**src/rtl/dmem_arbiter.sv**
```systemverilog
// Two-master arbiter/sequencer for the single-port data memory.
// Fixed priority to m0, with a starvation counter that forces an m1 grant.
module dmem_arbiter #(
    parameter int AW           = 32,
    parameter int DW           = 32,
    parameter int DEPTH        = 64,
    parameter int STARVE_LIMIT = 4,
    parameter int CW           = 3
) (
    input  logic          clk,
    input  logic          rst,
    input  logic          m0_req,
    input  logic          m0_we,
    input  logic [AW-1:0] m0_addr,
    input  logic [DW-1:0] m0_wdata,
    output logic          m0_gnt,
    output logic          m0_rvalid,
    output logic [DW-1:0] m0_rdata,
    output logic          m0_err,
    input  logic          m1_req,
    input  logic          m1_we,
    input  logic [AW-1:0] m1_addr,
    input  logic [DW-1:0] m1_wdata,
    output logic          m1_gnt,
    output logic          m1_rvalid,
    output logic [DW-1:0] m1_rdata,
    output logic          m1_err,
    output logic          mem_we,
    output logic          mem_re,
    output logic [AW-1:0] mem_addr,
    output logic [DW-1:0] mem_wdata,
    input  logic [DW-1:0] mem_rdata,
    output logic          busy
);

    // state  | meaning
    // IDLE   | arbitrate, latch winner's request
    // ACCESS | gnt (and err) pulse, memory strobe issued
    // RESP   | read data returned to winner with rvalid
    typedef enum logic [1:0] {IDLE, ACCESS, RESP} state_t;

    state_t        state;
    logic          sel;
    logic          lat_we;
    logic          lat_oor;
    logic [CW-1:0] starve_cnt;
    logic [DW-1:0] m0_rdata_q;
    logic [DW-1:0] m1_rdata_q;

    logic          pick_m1;
    logic          win_we;
    logic [AW-1:0] win_addr;
    logic [DW-1:0] win_wdata;
    logic          win_oor;
    logic [DW-1:0] resp_data;

    always_comb begin
        pick_m1   = m1_req && (!m0_req || (starve_cnt == CW'(STARVE_LIMIT)));
        win_we    = pick_m1 ? m1_we    : m0_we;
        win_addr  = pick_m1 ? m1_addr  : m0_addr;
        win_wdata = pick_m1 ? m1_wdata : m0_wdata;
        win_oor   = (win_addr >= AW'(DEPTH));
        resp_data = lat_oor ? '0 : mem_rdata;
    end

    // Memory output is registered, so read data is passed straight through during RESP.
    assign m0_rdata = (state == RESP && !sel) ? resp_data : m0_rdata_q;
    assign m1_rdata = (state == RESP &&  sel) ? resp_data : m1_rdata_q;

    always_ff @(posedge clk or posedge rst) begin
        if (rst) begin
            state      <= IDLE;
            sel        <= 1'b0;
            lat_we     <= 1'b0;
            lat_oor    <= 1'b0;
            starve_cnt <= '0;
            m0_rdata_q <= '0;
            m1_rdata_q <= '0;
            m0_gnt     <= 1'b0;
            m1_gnt     <= 1'b0;
            m0_err     <= 1'b0;
            m1_err     <= 1'b0;
            m0_rvalid  <= 1'b0;
            m1_rvalid  <= 1'b0;
            mem_we     <= 1'b0;
            mem_re     <= 1'b0;
            mem_addr   <= '0;
            mem_wdata  <= '0;
            busy       <= 1'b0;
        end else begin
            m0_gnt    <= 1'b0;
            m1_gnt    <= 1'b0;
            m0_err    <= 1'b0;
            m1_err    <= 1'b0;
            m0_rvalid <= 1'b0;
            m1_rvalid <= 1'b0;
            mem_we    <= 1'b0;
            mem_re    <= 1'b0;
            case (state)
                IDLE: begin
                    if (m0_req || m1_req) begin
                        sel       <= pick_m1;
                        lat_we    <= win_we;
                        lat_oor   <= win_oor;
                        mem_addr  <= win_addr;
                        mem_wdata <= win_wdata;
                        m0_gnt    <= !pick_m1;
                        m1_gnt    <= pick_m1;
                        m0_err    <= !pick_m1 && win_oor;
                        m1_err    <= pick_m1 && win_oor;
                        mem_we    <= win_we && !win_oor;
                        mem_re    <= !win_we && !win_oor;
                        busy      <= 1'b1;
                        state     <= ACCESS;
                        if (pick_m1 || !m1_req) begin
                            starve_cnt <= '0;
                        end else if (starve_cnt != CW'(STARVE_LIMIT)) begin
                            starve_cnt <= starve_cnt + 1'b1;
                        end
                    end else begin
                        starve_cnt <= '0;
                    end
                end
                ACCESS: begin
                    if (lat_we) begin
                        state <= IDLE;
                        busy  <= 1'b0;
                    end else begin
                        state     <= RESP;
                        m0_rvalid <= !sel;
                        m1_rvalid <= sel;
                    end
                end
                RESP: begin
                    if (sel) begin
                        m1_rdata_q <= resp_data;
                    end else begin
                        m0_rdata_q <= resp_data;
                    end
                    state <= IDLE;
                    busy  <= 1'b0;
                end
                default: begin
                    state <= IDLE;
                    busy  <= 1'b0;
                end
            endcase
        end
    end

endmodule
```
**config.mk**
```make
export PLATFORM = asap7
export DESIGN_NAME = dmem_arbiter
export DESIGN_NICKNAME = d
export VERILOG_FILES = /design/src/rtl/dmem_arbiter.sv
export SDC_FILE = /design/constraint.sdc
export NUM_CORES = 1
export LEC_CHECK = 0
export ABC_AREA = 1
export CORE_ASPECT_RATIO = 1.5
export CORE_MARGIN = 2.5
export CORE_UTILIZATION = 60
export CORNER = BC
export CTS_CLUSTER_DIAMETER = 20
export DETAILED_ROUTE_END_ITERATION = 12
export DONT_BUFFER_PORTS = 1
export MAX_ROUTING_LAYER = M5
export PLACE_DENSITY = 0.78
export SYNTH_ARGS = -nofsm -noshare
export SYNTH_HDL_FRONTEND = slang
export SYNTH_SLANG_ARGS = --single-unit
```
**constraint.sdc**
```tcl
# times in ps, capacitances in fF
create_clock -name clk -period 600 [get_ports clk]
set_input_delay 120 -clock clk [delete_from_list [all_inputs] [get_ports clk]]
set_output_delay 120 -clock clk [all_outputs]
set_load 2 [all_outputs]
```
==> impl_metrics.yaml <==
timing:
  tns_ps: 0
  period_needed_ps: 489
  relSlewSlack_pct: 30.0
  finalSetupViolCount: 0
  rsz0062_at_grt: "no"
  whs_ps: 43.9
  skew_ps: 4.96
  timing.final.crit_share_pct: 81.4
  drv_slew: 0
  finalHoldViolations: 0
  worstMarginPinSlew_ps: 224
  fmax_ghz: 2.05
floorplanning:
  start_util_pct: 61.8
  die_w_um: 16.0
  die_y_um: 21.6
  num_rows: 60
  dieArea_um2: 346
  io_pins: 303
  placeableCoreArea_um2: 178
power_and_ir_drop:
  internal_power_mw: 1.00
  leakage_nw: 54.0
  seq_power_share_pct: 36.5
  combPwrFrac_pct: 42.0
  clockPowerShare_pct: 21.6
  power.density_nw_per_um2: 13500
  p_sw_share_pct: 39.5
  power.total_mw: 1.66
  p_sw_mw: 0.656
  ir_drop_v: 0.00524
global_routing:
  grt-ovfl-total: 0
  grt_max_degree: 92
  track_usage_pct: 12.6
  grt_pass1_vias: 6856
  grt_pass1_wl_um: 4100
critical_path:
  endpoint_kind: "output pin"
  required_ps: 480
  crit_chain: "INVx1 -> AND3x1 -> INVx1 -> AO21x1"
  max_stage_delay_ps: 108
  critPathMostFrequentCell: "INVx1"
  arrival_ps: 369
  critPathLaunchType: "flop"
  cp_slowest_cell: "INVx1"
  path_class: "reg -> out"
  cp_max_fo: 33
finish:
  layout_common_cells: "INVx1, DFFASRHQNx1, TIEHIx1, AO21x1, OA21x2"
  final_common_cell: "INVx1"
  multi_input_area_um2: 42.8
  drive_gt1_share_pct: 13.6
  num_antenna_cells: 0
  area_growth_syn_to_layout_pct: 12.3
  finish.net_count: 1114
  layout.area.seq_um2: 55.0
  fin_area_um2: 123
  fillerInstances: 957
clock_tree:
  clock_path_buffers: 2
  cts_tree: "done"
  cts_made_buffers: 17
  ctsHoldBuffers: 0
  clkTransAtPathRegs_ps: 12
  cts_setup_buffers: 0
  cts-htree-levels: 4
  clock_latency_ps: 63
  cts_sinks: 145
  ctsResizeCount: 0
  root_buffer: "BUFx4"
detailed_routing:
  drtIter0Drc: 179
  wl_m4_um: 556
  route.detailed.drc: 0
  drtPass1Iterations: 4
  wl_m2_um: 780
  vias: 7370
  routedWlPerCell_um: 2.63
  finalWirelength_um: 2840
  route.m3.wl_um: 1220
  viasPerCell: 6.82
  maxUsedRoutingLayer: "M5"
  drtAntennaViolNets: 0
logic_synthesis:
  syn_area_um2: 110
  synth_seq_area_share_pct: 50.1
  yosysTopAreaCell: "DFFASRHQNx1"
  synth-seq-cells: 145
  syn_avg_cell_area_um2: 0.133
  synth.area.top_cells: "DFFASRHQNx1, AO21x1, INVx1"
  synth_top_cell_area_share_pct: 50.1
  ys.flop_type: "DFFASRHQNx1"
  synth_cell_types: 21
  synth_cells: 827
  async_reset_ff_share_pct: 100
  yosys_warnings: 1
place:
  post-dp-hpwl_um: 2300
  dpl-instance-area_um2: 116
  place_congestion: 0.623
  portBuffers: 0
worst_hold_path:
  hold_path.class: "reg -> reg"
flow_run:
  max_cap_violations: 0
run_status:
  outcome: "completed"
==> path summary, 6_finish.rpt <==
path                                                 end                 startpoint  slack, ps  depth (start not counted)
max in group asynchronous       mem_addr[16]$_DFFE_PP0P_                        rst        415                          3
worst min register to register       m0_rvalid$_DFF_PP0_            sel$_DFFE_PP0P_         44                          1
worst max register to register       lat_oor$_DFFE_PP0P_  starve_cnt[0]$_DFFE_PP0P_        240                         12
worst min-delay path                 m0_rvalid$_DFF_PP0_            sel$_DFFE_PP0P_         44                          1
min in group asynchronous       mem_wdata[6]$_DFFE_PP0P_                        rst         56                          1
worst max-delay path                        m0_rdata[19]       state[1]$_DFFE_PP0P_        111                          4
==> synth_stat cells (2+ instances only) <==
| cell type | count |
|---|---|
| NOR2x1 | 45 |
| BUFx3 | 2 |
| DFFASRHQNx1 | 145 |
| NAND3x1 | 27 |
| AO21x1 | 135 |
| OA21x2 | 80 |
| INVx1 | 187 |
| AND3x1 | 68 |
| OAI21x1 | 12 |
| AND2x2 | 6 |
| NOR3x1 | 2 |
| NAND2x1 | 64 |
| BUFx2 | 46 |
==> stage by stage <==
step                      std cells  util, %  worst slack [ps]
after floorplan                 971        -               209
after global placement         1048     65.6               184
after detailed placement       1048     65.6               181
after CTS                      1080     69.2               115
after global routing           1081     69.4              92.2
final                          1081     69.4               111
==> flip-flops by register name (all words and copies together), names as in the netlist, 2 cells and up <==
name        cells
mem_wdata      32
m1_rdata_q     32
state           2
mem_addr       32
starve_cnt      3
m0_rdata_q     32
==> routing by layer <==
layer	track usage, %	vias up
M1	-	2683
M2	16.3	3845
M3	17.6	671
M4	8.69	171
M5	5.54	0
M6	-	0
M7	-	-
==> critical path: cells and delay by family (launching register included) <==
family / cells / cell delay (ps)
AOI/OAI and AO/OA: 1 / 42
and+or+nand+nor: 1 / 84
DFF: 1 / 45
buffers and inverters: 2 / 122
==> layout make-up <==
cell class | count | area share, %
clock buffer | 19 | 3.07
clock inverter | 13 | 2.13
inverter | 187 | 6.68
multi-input combinational | 445 | 34.8
sequential | 145 | 44.6
tap | 120 | 2.84
tie | 145 | 5.15
timing repair buffer | 7 | 0.734
==> power groups by stage <==
stage          Clock, mW  Sequential (mW)  Combinational, mW
3_5_place_dp           0            0.613              0.703
2_1_floorplan          0            0.596              0.647
3_3_place_gp           0            0.611              0.700
4_1_cts            0.362            0.606              0.705
6_report           0.358            0.605              0.696
5_1_grt            0.373            0.613              0.738
==> logic make-up (layout without fill, tap and decap cells) <==
family,Yosys count,after routing,synth area share [%]
buf+inv,236,226,10.8
simple gates,214,214,19.1
other cells,1,145,0.0399
xor+xnor,1,1,0.146
flops,145,145,50.1
compound gates,230,230,19.8
Power figures use the tool's default switching activity.
